<file path="src/rtl/dds_sample_engine.sv">
// rtl/dds_sample_engine.sv - phase-accumulator sample sequencer driving sine ROM address and DAC load strobe
module dds_sample_engine #(
    parameter int DIV_TC  = 4999,
    parameter int ACC_W   = 20,
    parameter int ADDR_W  = 10,
    parameter int FREQ_W  = 10,
    parameter int ROM_LAT = 1
) (
    input  logic              CLOCK_50,
    input  logic              RESET,
    input  logic              enable,
    input  logic [FREQ_W-1:0] freq_word,
    input  logic              dac_busy,
    output logic [ADDR_W-1:0] rom_addr,
    output logic              load,
    output logic              sample_tick,
    output logic [7:0]        overrun_cnt
);
    localparam int DIV_W  = (DIV_TC < 1) ? 1 : $clog2(DIV_TC + 1);
    localparam int WAIT_W = (ROM_LAT < 2) ? 1 : $clog2(ROM_LAT + 1);
    localparam logic [DIV_W-1:0]  DIV_TC_V  = DIV_W'(DIV_TC);
    localparam logic [WAIT_W-1:0] ROM_LAT_V = WAIT_W'(ROM_LAT);

    typedef enum logic [1:0] {
        IDLE = 2'd0,
        WAIT = 2'd1,
        LOAD = 2'd2
    } state_t;

    state_t            state;
    logic [DIV_W-1:0]  div_cnt;
    logic [ACC_W-1:0]  acc;
    logic [ACC_W-1:0]  acc_next;
    logic [WAIT_W-1:0] wait_cnt;
    logic              tick;
    logic              tick_drop;
    logic              busy_drop;
    logic [8:0]        ovr_sum;

    assign tick        = enable && (div_cnt == DIV_TC_V);
    assign sample_tick = tick;
    assign acc_next    = acc + ACC_W'(freq_word);

    // A tick outside IDLE and a LOAD cycle blocked by the DAC both cost one sample
    assign tick_drop = tick && (state != IDLE);
    assign busy_drop = (state == LOAD) && dac_busy;
    assign load      = (state == LOAD) && !dac_busy;
    assign ovr_sum   = {1'b0, overrun_cnt} + 9'(tick_drop) + 9'(busy_drop);

    // Sample-rate divider: held at zero while disabled so re-enable restarts a full period
    always_ff @(posedge CLOCK_50) begin
        if (RESET || !enable || (div_cnt == DIV_TC_V)) begin
            div_cnt <= '0;
        end else begin
            div_cnt <= div_cnt + DIV_W'(1);
        end
    end

    // Saturating dropped-sample counter
    always_ff @(posedge CLOCK_50) begin
        if (RESET) begin
            overrun_cnt <= '0;
        end else if (ovr_sum[8]) begin
            overrun_cnt <= 8'hFF;
        end else begin
            overrun_cnt <= ovr_sum[7:0];
        end
    end

    // Frame sequencer: advance phase on tick, wait out ROM latency, then offer the sample
    always_ff @(posedge CLOCK_50) begin
        if (RESET) begin
            state    <= IDLE;
            acc      <= '0;
            rom_addr <= '0;
            wait_cnt <= '0;
        end else begin
            case (state)
                IDLE: begin
                    if (tick) begin
                        acc      <= acc_next;
                        rom_addr <= acc_next[ACC_W-1 -: ADDR_W];
                        wait_cnt <= ROM_LAT_V;
                        state    <= (ROM_LAT == 0) ? LOAD : WAIT;
                    end
                end
                WAIT: begin
                    wait_cnt <= wait_cnt - WAIT_W'(1);
                    if (wait_cnt <= WAIT_W'(1)) begin
                        state <= LOAD;
                    end
                end
                LOAD: begin
                    state <= IDLE;
                end
                default: begin
                    state <= IDLE;
                end
            endcase
        end
    end
endmodule
</file>
<file path="config.mk">
export PLATFORM = ihp-sg13g2
export DESIGN_NAME = dds_sample_engine
export DESIGN_NICKNAME = d
export VERILOG_FILES = /design/src/rtl/dds_sample_engine.sv
export SDC_FILE = /design/constraint.sdc
export NUM_CORES = 1
export LEC_CHECK = 0
export ABC_AREA = 1
export BUFFER_PORTS_ARGS = -buffer_cell sg13g2_buf_2
export CAP_MARGIN = 30
export CORE_MARGIN = 17
export CORE_UTILIZATION = 57
export CTS_CLUSTER_SIZE = 4
export DETAILED_ROUTE_END_ITERATION = 8
export GPL_TIMING_DRIVEN = 0
export PLACE_DENSITY = 0.81
export REMOVE_ABC_BUFFERS = 1
export SLEW_MARGIN = 25
export SYNTH_ARGS = -nofsm -noshare
export SYNTH_HDL_FRONTEND = slang
export SYNTH_SLANG_ARGS = --single-unit
</file>
<file path="constraint.sdc">
create_clock -name CLOCK_50 -period 1.6 [get_ports CLOCK_50]
set_input_delay 0.24 -clock CLOCK_50 [delete_from_list [all_inputs] [get_ports CLOCK_50]]
set_output_delay 0.24 -clock CLOCK_50 [all_outputs]
set_load 0.05 [all_outputs]
</file>
# Word-level counts from Yosys, hierarchy flattened
# Index checks and enable logic that the tools add are counted.
# classes
n_eq_ne	4
muxes	3
n_reduce_logical	11
n_addsub	4
# ops
cell	count
$add 20x10->20	1
$add 13x1->13 const B	1
$eq 13x13->1 const B	1
$add 8x1->9	1
$add 9x1->9	1
$mux 8	1
$logic_and 1x1->1	4
$pmux 2 s2	1
$eq 2x1->1 const B	1
$eq 2x2->1 const B	1
$logic_not 1->1	2
$logic_not 2->1	1
$logic_or 1x1->1	2
$mux 2	1
$ne 2x2->1 const B	1
$reduce_and 2->1	1
$reduce_bool 2->1	1
# word_totals
in_bits	14
elab_cells	27
register_bits	53
output_inout_bits	20

# Depth between registers and ports, before layout
# Gate-level depths: netlist of the first run.
# depth
ltp_word	6
ltp_mapped	16
ltp_nobuf	16

# Worst setup path after synthesis of the first run
# OpenSTA, ideal clock, no wires.
# synth_timing
path_type	flip-flop to flip-flop
startpoint	register div_cnt[8]
endpoint	register overrun_cnt[0]
t_arrival_ns	1.396
n_path_buf	0
slack_ns	0.078
stages_incl_launch_ff	16
cell_sequence	dfrbpq_1 -> nand2_2 -> inv_2 -> nand4_1 -> nor4_2 -> nand2_2 -> nor2_2 -> nand2_2 -> nand2_2 -> nand3_1 -> nand2b_2 -> nor2_2 -> nand2_2 -> nor2_2 -> nand2_2 -> a21oi_1
# synth_between
elab_chain_cells	6
# synth_rtl
element	line	rtl
start, declared	31	logic [DIV_W-1:0] div_cnt;
start signal, assigned	55	div_cnt <= div_cnt + DIV_W'(1);
$eq 13x13->1	40	assign tick = enable && (div_cnt == DIV_TC_V);
$logic_and 1x1->1	40	
$logic_and 1x1->1	45	assign tick_drop = tick && (state != IDLE);
$add 8x1->9	48	assign ovr_sum = {1'b0, overrun_cnt} + 9'(tick_drop) + 9'(busy_drop);
$add 9x1->9	48	
$mux 8	63	end else if (ovr_sum[8]) begin
end signal, assigned	66	overrun_cnt <= ovr_sum[7:0];
end, declared	17	output logic [7:0] overrun_cnt
# Every way passes these cells.
# A chain may end at the register's enable or synchronous reset.

# Final worst setup path of the first run
# layout_timing
startpoint	register div_cnt[0]
endpoint	register overrun_cnt[4]
# Same word-level chain as after synthesis.

==> impl_metrics.env, run 1 <==
export IMPL_nets=408
export IMPL_die_height_um=120
export IMPL_grt_pass1_wl_mm=11.1
export IMPL_critical_path_class="reg2reg"
export IMPL_area_growth_pct=23.0
export IMPL_cpLargestDelayFamily="simple AND/OR/NAND/NOR gates"
export IMPL_cts_sinks=43
export IMPL_critical_path_startpoint_type="flip-flop"
export IMPL_violations="setup timing"
export IMPL_place_gp_congestion=0.455
export IMPL_postRouteAntennaNets=0
export IMPL_tritoncts="done"
export IMPL_yosysWarnings=1
export IMPL_core_mm2=0.00715
export IMPL_clk_pin_slew_ns=0.04
export IMPL_hold_violations=0
export IMPL_syn_mean_instance_area_um2=14.5
export IMPL_firstDrtPassIters=4
export IMPL_start_util=0.595
export IMPL_netlist_area_mm2=0.00425
export IMPL_skew_ns=0.00387
export IMPL_diodes=0
export IMPL_metal2Wirelength_mm=4.02
export IMPL_die_w_um=120
export IMPL_num_tap_cells=0
export IMPL_postLayoutCoreUtil=0.731
export IMPL_path_cells="nand2_2 -> inv_2 -> nand2_2 -> nor4_2 -> nand2_2 -> nor2_2 -> nand2_2 -> nand2_2 -> nand3_1 -> nand2b_2 -> nor2_2 -> nand2_2 -> nor2_2 -> nand2_2 -> a21oi_1"
export IMPL_fp_row_count=22
export IMPL_p_per_area_mw_per_mm2=377
export IMPL_grt_max_degree=9
export IMPL_holdCritPathClass="in2reg"
export IMPL_metal3_length_mm=2.58
export IMPL_synth_area_leader_cell="dfrbpq_1"
export IMPL_rsz0062_at_grt="true"
export IMPL_die_area_mm2=0.0145
export IMPL_numCtsBuffers=9
export IMPL_setup_ws_ns=-0.00174
export IMPL_ys_seq_area_frac=0.496
export IMPL_synth_seq_cells=43
export IMPL_yosys_area_share_simple=0.299
export IMPL_path_max_fanout=6
export IMPL_tns_ns=-0.00174
export IMPL_cp_common_cell="nand2_2"
export IMPL_critPathArrivalTime_ns=1.70
export IMPL_end_kind="flip-flop"
export IMPL_cap_violations=0
export IMPL_final_seq_area_mm2=0.00212
export IMPL_fin_crit_ns=1.60
export IMPL_drive_gt1_frac=0.229
export IMPL_status="finished, violations left"
export IMPL_yosys_top_cells_area="dfrbpq_1, nand2_1, nor2_1, a21oi_1, nor3_1"
export IMPL_fmax_ghz=0.624
export IMPL_slowest_delay_ns=0.20
export IMPL_period_share=1.00
export IMPL_drc=0
export IMPL_wl_mm=6.77
export IMPL_drt_iter0_drc=83
export IMPL_ir_drop_uv=5070
export IMPL_io_buffers=33
export IMPL_synth_xor_xnor_area_share=0.0581
export IMPL_wl_per_cell_um=17.1
export IMPL_wl_metal4_um=165
export IMPL_synth_top_area_frac=0.496
export IMPL_fillers=348
export IMPL_netlist_instances=293
export IMPL_multi_input_area_mm2=0.00192
export IMPL_power_leakage_nw=145
export IMPL_setup_violations=1
export IMPL_ys_types=24
export IMPL_clock_tree_root_cell="buf_4"
export IMPL_crit_buf_inv=1
export IMPL_h_tree_depth=3
export IMPL_tightest_slew_ns=0.254
export IMPL_synth_area_mux_share=0
export IMPL_grt_pass1_vias=1969
export IMPL_synth_compound_area_frac=0.0803
export IMPL_vias=1977
export IMPL_critPathRequiredTime_ns=1.70
export IMPL_relSlewSlack=0.899
export IMPL_cts_buffer_depth=2
export IMPL_overflow=0
export IMPL_dp_hpwl_mm=5.18
export IMPL_synth_comb_area_leader="simple AND/OR/NAND/NOR gates"
export IMPL_fanout_violations=0
export IMPL_track_usage=0.0685
export IMPL_antenna_found_initial=0
export IMPL_viasPerCell=4.98
export IMPL_hold_buffers=0
export IMPL_report_final_slew_viol_count=0
export IMPL_io_pins=34
export IMPL_crit_slowest_cell="dfrbpq_2"
export IMPL_worstSkewPairLatency_ns=0.23
## cells in the final DEF, fill, tap and decap left out, types with 2 or more instances in the layout
cell type,count
xor2_1,6
buf_1,24
o21ai_1,12
inv_1,31
xnor2_1,11
dfrbpq_2,9
nor3_1,21
nand2_1,35
tiehi,43
buf_2,38
nand2_2,15
a21oi_1,23
nand2b_1,6
and3_1,3
nand3_1,6
nand4_1,5
nor2_1,37
or2_1,4
a21oi_2,2
inv_2,4
dfrbpq_1,34
nor2_2,9
buf_4,9
nor2b_1,4
## final cells by class
| class | count | share of cell area |
|---|---|---|
| timing repair buffer | 63 | 0.104 |
| tie | 43 | 0.0597 |
| clock buffer | 9 | 0.0250 |
| sequential | 43 | 0.406 |
| clock inverter | 5 | 0.00521 |
| inverter | 30 | 0.0326 |
| multi-input combinational | 204 | 0.367 |
## report_power, final
part            total, W  internal [W]  switching (W)
Sequential       0.00145       0.00145     0.00000108
Clock           0.000453      0.000216       0.000237
Combinational  0.0000606     0.0000205      0.0000400
## stage by stage
stage          worst slack (ns)  hold WS (ns)  power (W)  cells  area [um^2]
2_1_floorplan           -0.0334         0.258    0.00150    320         4450
3_3_place_gp             -0.379         0.276    0.00152    353         4740
3_5_place_dp             -0.202         0.277    0.00153    362         4810
4_1_cts                 0.00458         0.115    0.00198    385         5050
5_1_grt                  -0.158        0.0969    0.00204    397         5230
6_report               -0.00174         0.126    0.00197    397         5230
## worst paths after layout
kind                                            start                   endpoint  slack (ns)  depth (start not counted)
worst max-delay path            div_cnt[0]$_SDFF_PP0_  overrun_cnt[4]$_SDFF_PP0_      -0.002                         15
worst min-delay path                            RESET  overrun_cnt[5]$_SDFF_PP0_        0.13                          2
worst max register to register  div_cnt[0]$_SDFF_PP0_  overrun_cnt[4]$_SDFF_PP0_      -0.002                         15
worst min register to register  div_cnt[0]$_SDFF_PP0_      div_cnt[0]$_SDFF_PP0_        0.27                          1
## flip-flops by register name, indices dropped and copies added, names as in the netlist
register	flops
state	2
overrun_cnt	8
acc	10
div_cnt	13
rom_addr	10
## worst register-to-register path, stage delays in order, from the launching register on
cell,delay [ns]
dfrbpq_2,0.20
nand2_2,0.05
inv_2,0.04
nand2_2,0.07
nor4_2,0.18
nand2_2,0.11
nor2_2,0.08
nand2_2,0.06
nand2_2,0.05
nand3_1,0.09
nand2b_2,0.14
nor2_2,0.07
nand2_2,0.06
nor2_2,0.07
nand2_2,0.11
a21oi_1,0.09
## routing by layer
metal | global-route usage | part of all wire | vias up
Metal3 | 0.102 | 0.38 | 37
Metal1 | - | - | 1124
Metal4 | 0.000657 | 0.024 | 0
Metal2 | 0.181 | 0.59 | 816
Metal5 | 0 | 0 | -
## cells in the mapped netlist
| master | count |
|---|---|
| dfrbpq_1 | 43 |
| nand2_1 | 42 |
| nor2_1 | 42 |
| inv_1 | 28 |
| a21oi_1 | 24 |
| nor3_1 | 22 |
| buf_1 | 15 |
| o21ai_1 | 12 |
| xnor2_1 | 11 |
| nand2_2 | 8 |
| nand2b_1 | 6 |
| nand3_1 | 6 |
| xor2_1 | 6 |
| nand4_1 | 5 |
| nor2b_1 | 5 |
| nor2_2 | 4 |
| or2_1 | 4 |
| and3_1 | 3 |
| inv_2 | 2 |
| a21oi_2 | 1 |
| nand2b_2 | 1 |
| nand3b_1 | 1 |
| nor4_2 | 1 |
| tiehi | 1 |
## cells by family after synthesis
group / count (synthesis)
compound gates: 37
xor+xnor: 17
buf+inv: 45
flops: 43
other cells: 1
simple gates: 150
## what timing repair did
action | 4_1_cts | 5_1_grt
pin swaps | 3 | 5
setup buffers | 9 | 12
resized for setup | 4 | 30
endpoints found under the setup margin | 17 | 28
No activity file was read; power rests on OpenSTA's default activity.
==> run 2: changes to the inputs <==
--- a/config.mk
+++ b/config.mk
@@ -8,14 +8,15 @@
 export ABC_AREA = 1
 export BUFFER_PORTS_ARGS = -buffer_cell sg13g2_buf_2
 export CAP_MARGIN = 30
+export CELL_PAD_IN_SITES_DETAIL_PLACEMENT = 1
+export CELL_PAD_IN_SITES_GLOBAL_PLACEMENT = 1
 export CORE_MARGIN = 17
-export CORE_UTILIZATION = 57
+export CORE_UTILIZATION = 41
 export CTS_CLUSTER_SIZE = 4
 export DETAILED_ROUTE_END_ITERATION = 8
 export GPL_TIMING_DRIVEN = 0
-export PLACE_DENSITY = 0.81
+export PLACE_DENSITY_LB_ADDON = 0.1
 export REMOVE_ABC_BUFFERS = 1
-export SLEW_MARGIN = 25
 export SYNTH_ARGS = -nofsm -noshare
 export SYNTH_HDL_FRONTEND = slang
 export SYNTH_SLANG_ARGS = --single-unit
==> constraint.sdc (replaced) <==
create_clock -name CLOCK_50 -period 1.39 [get_ports CLOCK_50]
set_input_delay 0.2085 -clock CLOCK_50 [delete_from_list [all_inputs] [get_ports CLOCK_50]]
set_output_delay 0.2085 -clock CLOCK_50 [all_outputs]
set_load 0.05 [all_outputs]
==> run 2 against run 1 <==
Compared with the run above: the flow still finishes with violations (setup timing); maximum frequency down 6.6%; critical path depth unchanged; worst hold slack worse by 0.031 ns; sequential power up 15%; power up 17%; final area up 14%; first-iteration DRC count up 17%; sequential share of layout area down 5.0 points; non-clock buffer count up 41; via count up 12%; critical path type unchanged.
==> impl_metrics.env, run 2 (synthesis gave the netlist of run 1 again) <==
export IMPL_io_pins=34
export IMPL_grt_pass1_vias=2270
export IMPL_numCtsBuffers=9
export IMPL_start_util=0.427
export IMPL_fin_crit_ns=1.71
export IMPL_io_buffers=33
export IMPL_die_height_um=136
export IMPL_status="finished, violations left"
export IMPL_regMostFlops="div_cnt"
export IMPL_critical_path_class="reg2reg"
export IMPL_core_mm2=0.00995
export IMPL_die_area_mm2=0.0184
export IMPL_mostFrequentLayoutCell="buf_1"
export IMPL_fanout_violations=0
export IMPL_fp_row_count=26
export IMPL_grt_max_degree=9
export IMPL_power_frac_clock=0.242
export IMPL_nets=449
export IMPL_path_max_fanout=6
export IMPL_critPathArrivalTime_ns=1.82
export IMPL_overflow=0
export IMPL_finalNonFillerCells=438
export IMPL_wl_metal4_um=87
export IMPL_drive_gt1_frac=0.336
export IMPL_cts_buffer_depth=2
export IMPL_cap_violations=0
export IMPL_worstHoldStart="RESET"
export IMPL_holdCritPathClass="in2reg"
export IMPL_clock_tree_root_cell="buf_4"
export IMPL_power_leakage_nw=233
export IMPL_viasPerCell=5.07
export IMPL_hold_buffers=0
export IMPL_post_place_cells=361
export IMPL_worstSkewPairLatency_ns=0.23
export IMPL_setup_ws_ns=-0.325
export IMPL_p_switching_w=0.000364
export IMPL_p_comb_frac=0.035
export IMPL_crit_path_start="div_cnt[9]$_SDFF_PP0_"
export IMPL_antenna_found_initial=0
export IMPL_metal2Wirelength_mm=5.61
export IMPL_track_usage=0.0655
export IMPL_wl_mm=9.21
export IMPL_die_w_um=136
export IMPL_report_final_slew_viol_count=0
export IMPL_area_growth_pct=40.1
export IMPL_dp_hpwl_mm=5.61
export IMPL_metal3_length_mm=3.52
export IMPL_ir_drop_uv=4820
export IMPL_crit_buf_inv=1
export IMPL_sw_frac_of_total=0.158
export IMPL_vias=2219
export IMPL_cpLargestDelayFamily="simple AND/OR/NAND/NOR gates"
export IMPL_p_per_area_mw_per_mm2=388
export IMPL_skew_ns=0.00547
export IMPL_clk_pin_slew_ns=0.05
export IMPL_firstDrtPassIters=4
export IMPL_tritoncts="done"
export IMPL_setup_violations=29
export IMPL_largest_reg_flops=13
export IMPL_fmax_ghz=0.583
export IMPL_slowest_delay_ns=0.21
export IMPL_relSlewSlack=0.890
export IMPL_grt_pass1_wl_mm=13.6
export IMPL_wl_per_cell_um=21.0
export IMPL_drt_iter0_drc=97
export IMPL_reg2reg_from="div_cnt[9]$_SDFF_PP0_"
export IMPL_drc=0
export IMPL_postRouteAntennaNets=0
export IMPL_total_power_w=0.00231
export IMPL_p_int_w=0.00195
export IMPL_end_kind="flip-flop"
export IMPL_tightest_slew_ns=0.275
export IMPL_final_cell_mix="buf_1, tiehi, buf_2"
export IMPL_path_cells="nand2_2 -> inv_2 -> nand4_1 -> nor4_2 -> nand2_2 -> nor2_2 -> nand2_2 -> nand2_2 -> nand3_1 -> nand2b_2 -> nor2_2 -> nand2_2 -> nor2_2 -> nand2_2 -> a21oi_2"
export IMPL_reg_top3="div_cnt: 13 flops, acc: 10 flops, rom_addr: 10 flops"
export IMPL_critical_path_startpoint_type="flip-flop"
export IMPL_crit_slowest_cell="dfrbpq_2"
export IMPL_pwr_share_seq=0.723
export IMPL_diodes=0
export IMPL_place_gp_congestion=0.464
export IMPL_period_share=1.23
export IMPL_violations="setup timing"
export IMPL_num_tap_cells=0
export IMPL_cp_common_cell="nand2_2"
export IMPL_hold_violations=0
export IMPL_critPathRequiredTime_ns=1.50
export IMPL_h_tree_depth=3
export IMPL_cts_sinks=43
export IMPL_rsz0062_at_grt="true"
-- run 2: changes by cell type in the layout (fill, tap and decap cells not counted), moves of 8 or more --
cell,change
buf_1,+25
nor3_1,-10
nor3_2,+10
buf_8,+9
nor2_1,-9
nor2_2,+9
a21oi_1,-8
a21oi_2,+8
-- run 2: area by class of cell --
class / count / area, um^2
clock buffer: 9 / 131
clock inverter: 5 / 27.2
sequential: 43 / 2120
fill: 707 / 4000
multi-input combinational: 204 / 2100
inverter: 30 / 189
tie: 43 / 312
timing repair buffer: 104 / 1080
-- run 2: worst register-to-register path, stage delays in order (launching register included) --
cell and delay, ns:
dfrbpq_2 0.21, nand2_2 0.06, inv_2 0.03, nand4_1 0.12, nor4_2 0.17, nand2_2 0.09, nor2_2 0.10, nand2_2 0.08
nand2_2 0.05, nand3_1 0.08, nand2b_2 0.13, nor2_2 0.08, nand2_2 0.07, nor2_2 0.08, nand2_2 0.14, a21oi_2 0.10
-- run 2: path summary, 6_finish.rpt --
| kind | cells past startpoint | endpoint | slack, ns |
|---|---|---|---|
| setup / recovery | 15 | overrun_cnt[4]$_SDFF_PP0_ | -0.32 |
| hold / removal | 2 | overrun_cnt[5]$_SDFF_PP0_ | 0.1 |
| setup reg to reg | 15 | overrun_cnt[4]$_SDFF_PP0_ | -0.32 |
| hold reg to reg | 1 | state[1]$_SDFFE_PP0P_ | 0.30 |
-- run 2: timing repair --
action | in CTS | in global routing
endpoints found under the hold margin | 0 | 0
setup endpoints to repair | 38 | 43
gates resized for setup | 51 | 57
setup buffers | 87 | 46
pin swaps | 20 | 30
-- run 2: power by group through the flow --
stage	Sequential, W	Combinational, W	Clock [W]
4_1_cts	0.00167	0.0000724	0.000570
6_report	0.00167	0.0000801	0.000561
3_5_place_dp	0.00169	0.0000672	0
3_3_place_gp	0.00169	0.0000628	0
5_1_grt	0.00167	0.0000903	0.000617
2_1_floorplan	0.00169	0.0000370	0
-- run 2: per-stage QoR --
step                      setup WS (ns)  TNS, ns  area, um^2  hold slack (ns)  utilization
after floorplan                  -0.243    -2.69        4450            0.258            -
after global placement           -0.687   -13.74        4740            0.278        0.477
after detailed placement         -0.443   -12.15        4800            0.281        0.483
after CTS                        -0.303    -7.57        5520           0.0831        0.555
after global routing             -0.483   -10.54        5950           0.0764        0.598
final                            -0.325    -6.17        5950           0.0952        0.598
-- run 2: routing by layer --
metal	GRT usage	part of all wire	vias up
Metal2	0.174	0.61	995
Metal3	0.0965	0.38	16
Metal1	-	-	1208
Metal5	0	0	-
Metal4	0.00128	0.0094	0
==> run 3: changes to the inputs <==
--- a/config.mk
+++ b/config.mk
@@ -17,6 +17,7 @@
 export GPL_TIMING_DRIVEN = 0
 export PLACE_DENSITY_LB_ADDON = 0.1
 export REMOVE_ABC_BUFFERS = 1
+export SKIP_CTS_REPAIR_TIMING = 1
 export SYNTH_ARGS = -nofsm -noshare
 export SYNTH_HDL_FRONTEND = slang
 export SYNTH_SLANG_ARGS = --single-unit
==> run 3 against run 2 <==
Compared with the run above: the run still ends with setup timing unresolved; worst hold slack better by 0.010 ns; cell count decreased by 7.1%; utilization fell by 5.4 points.
==> impl_metrics.env, run 3 (synthesis gave the netlist of run 1 again) <==
export IMPL_cp_common_cell="nand2_2"
export IMPL_total_power_w=0.00230
export IMPL_hold_violations=0
export IMPL_final_cell_mix="tiehi, buf_2, dfrbpq_1"
export IMPL_viasPerCell=5.03
export IMPL_path_max_fanout=6
export IMPL_crit_buf_inv=1
export IMPL_cts_buffer_depth=2
export IMPL_drt_iter0_drc=94
export IMPL_fanout_violations=0
export IMPL_start_util=0.427
export IMPL_numCtsBuffers=9
export IMPL_fin_crit_ns=1.77
export IMPL_wl_per_cell_um=19.5
export IMPL_mostFrequentLayoutCell="tiehi"
export IMPL_ir_drop_uv=5490
export IMPL_slowest_delay_ns=0.20
export IMPL_critical_path_class="reg2reg"
export IMPL_firstDrtPassIters=4
export IMPL_area_growth_pct=27.5
export IMPL_num_tap_cells=0
export IMPL_io_buffers=33
export IMPL_postRouteAntennaNets=0
export IMPL_cts_sinks=43
export IMPL_p_per_area_mw_per_mm2=424
export IMPL_reg_top3="div_cnt: 13 flops, acc: 10 flops, rom_addr: 10 flops"
export IMPL_drive_gt1_frac=0.248
export IMPL_report_final_slew_viol_count=0
export IMPL_io_pins=34
export IMPL_clk_pin_slew_ns=0.05
export IMPL_path_cells="nand2_2 -> inv_2 -> nand4_1 -> nor4_2 -> nand2_2 -> nor2_2 -> nand2_2 -> nand2_2 -> nand3_1 -> nand2b_2 -> nor2_2 -> nand2_2 -> nor2_2 -> nand2_2 -> a21oi_1"
export IMPL_fmax_ghz=0.565
export IMPL_antenna_found_initial=0
export IMPL_multi_input_area_mm2=0.00194
export IMPL_fp_row_count=26
export IMPL_cpLargestDelayFamily="simple AND/OR/NAND/NOR gates"
export IMPL_diodes=0
export IMPL_rsz0062_at_grt="true"
export IMPL_dp_hpwl_mm=5.61
export IMPL_worstSkewPairLatency_ns=0.23
export IMPL_track_usage=0.0572
export IMPL_end_kind="flip-flop"
export IMPL_final_seq_area_mm2=0.00212
export IMPL_tritoncts="done"
export IMPL_dp_slack_ns=-0.443
export IMPL_critPathArrivalTime_ns=1.87
export IMPL_relSlewSlack=0.887
export IMPL_nets=418
export IMPL_postLayoutCoreUtil=0.544
export IMPL_die_area_mm2=0.0184
export IMPL_period_share=1.27
export IMPL_grt_max_degree=9
export IMPL_die_height_um=136
export IMPL_cap_violations=0
export IMPL_grt_pass1_vias=2076
export IMPL_fillers=697
export IMPL_regMostFlops="div_cnt"
export IMPL_drc=0
export IMPL_setup_violations=21
export IMPL_setup_ws_ns=-0.381
export IMPL_grt_pass1_wl_mm=11.8
export IMPL_h_tree_depth=3
export IMPL_die_w_um=136
export IMPL_status="finished, violations left"
export IMPL_core_mm2=0.00995
export IMPL_place_gp_congestion=0.464
export IMPL_skew_ns=0.00624
export IMPL_tightest_slew_ns=0.283
export IMPL_violations="setup timing"
export IMPL_vias=2046
export IMPL_crit_slowest_cell="dfrbpq_2"
export IMPL_critical_path_startpoint_type="flip-flop"
export IMPL_holdCritPathClass="in2reg"
export IMPL_wl_mm=7.95
export IMPL_overflow=0
export IMPL_clock_tree_root_cell="buf_4"
export IMPL_critPathRequiredTime_ns=1.49
export IMPL_largest_reg_flops=13
export IMPL_power_leakage_nw=268
run 3: routing by layer:
layer   up-vias  GRT usage  wire length (um)  share of wire
Metal1     1150          -                 -              -
Metal2      876      0.144              4620           0.58
Metal3       20     0.0906              3210           0.40
Metal4        0          0               116          0.015
Metal5        -          0                 0              0
run 3: path summary, 6_finish.rpt:
check / from / to / slack, ns / cells past startpoint
worst min register to register: div_cnt[0]$_SDFF_PP0_ / div_cnt[0]$_SDFF_PP0_ / 0.29 / 1
worst min-delay path: RESET / overrun_cnt[5]$_SDFF_PP0_ / 0.11 / 2
worst max-delay path: div_cnt[8]$_SDFF_PP0_ / overrun_cnt[5]$_SDFF_PP0_ / -0.38 / 15
worst max register to register: div_cnt[8]$_SDFF_PP0_ / overrun_cnt[5]$_SDFF_PP0_ / -0.38 / 15
run 3: layout make-up:
| class | count | area share |
|---|---|---|
| Sequential cell | 43 | 0.391 |
| Multi-Input combinational cell | 204 | 0.358 |
| Timing Repair Buffer | 73 | 0.132 |
| Tie cell | 43 | 0.0576 |
| Inverter | 30 | 0.0321 |
| Clock buffer | 9 | 0.0241 |
| Clock inverter | 5 | 0.00502 |
run 3: through the flow:
| stage | cell area (um^2) | hold WS (ns) | std cells | setup TNS, ns |
|---|---|---|---|---|
| after global placement | 4740 | 0.278 | 353 | -13.74 |
| after floorplan | 4450 | 0.258 | 320 | -2.69 |
| after CTS | 4960 | 0.0841 | 375 | -8.94 |
| after global routing | 5420 | 0.0806 | 407 | -8.43 |
| final | 5420 | 0.105 | 407 | -4.07 |
| after detailed placement | 4800 | 0.281 | 361 | -12.15 |
run 3: where the power goes:
part / internal, W / switching (W)
clock network: 0.000249 / 0.000301
logic: 0.0000250 / 0.0000482
registers: 0.00167 / 0.00000129
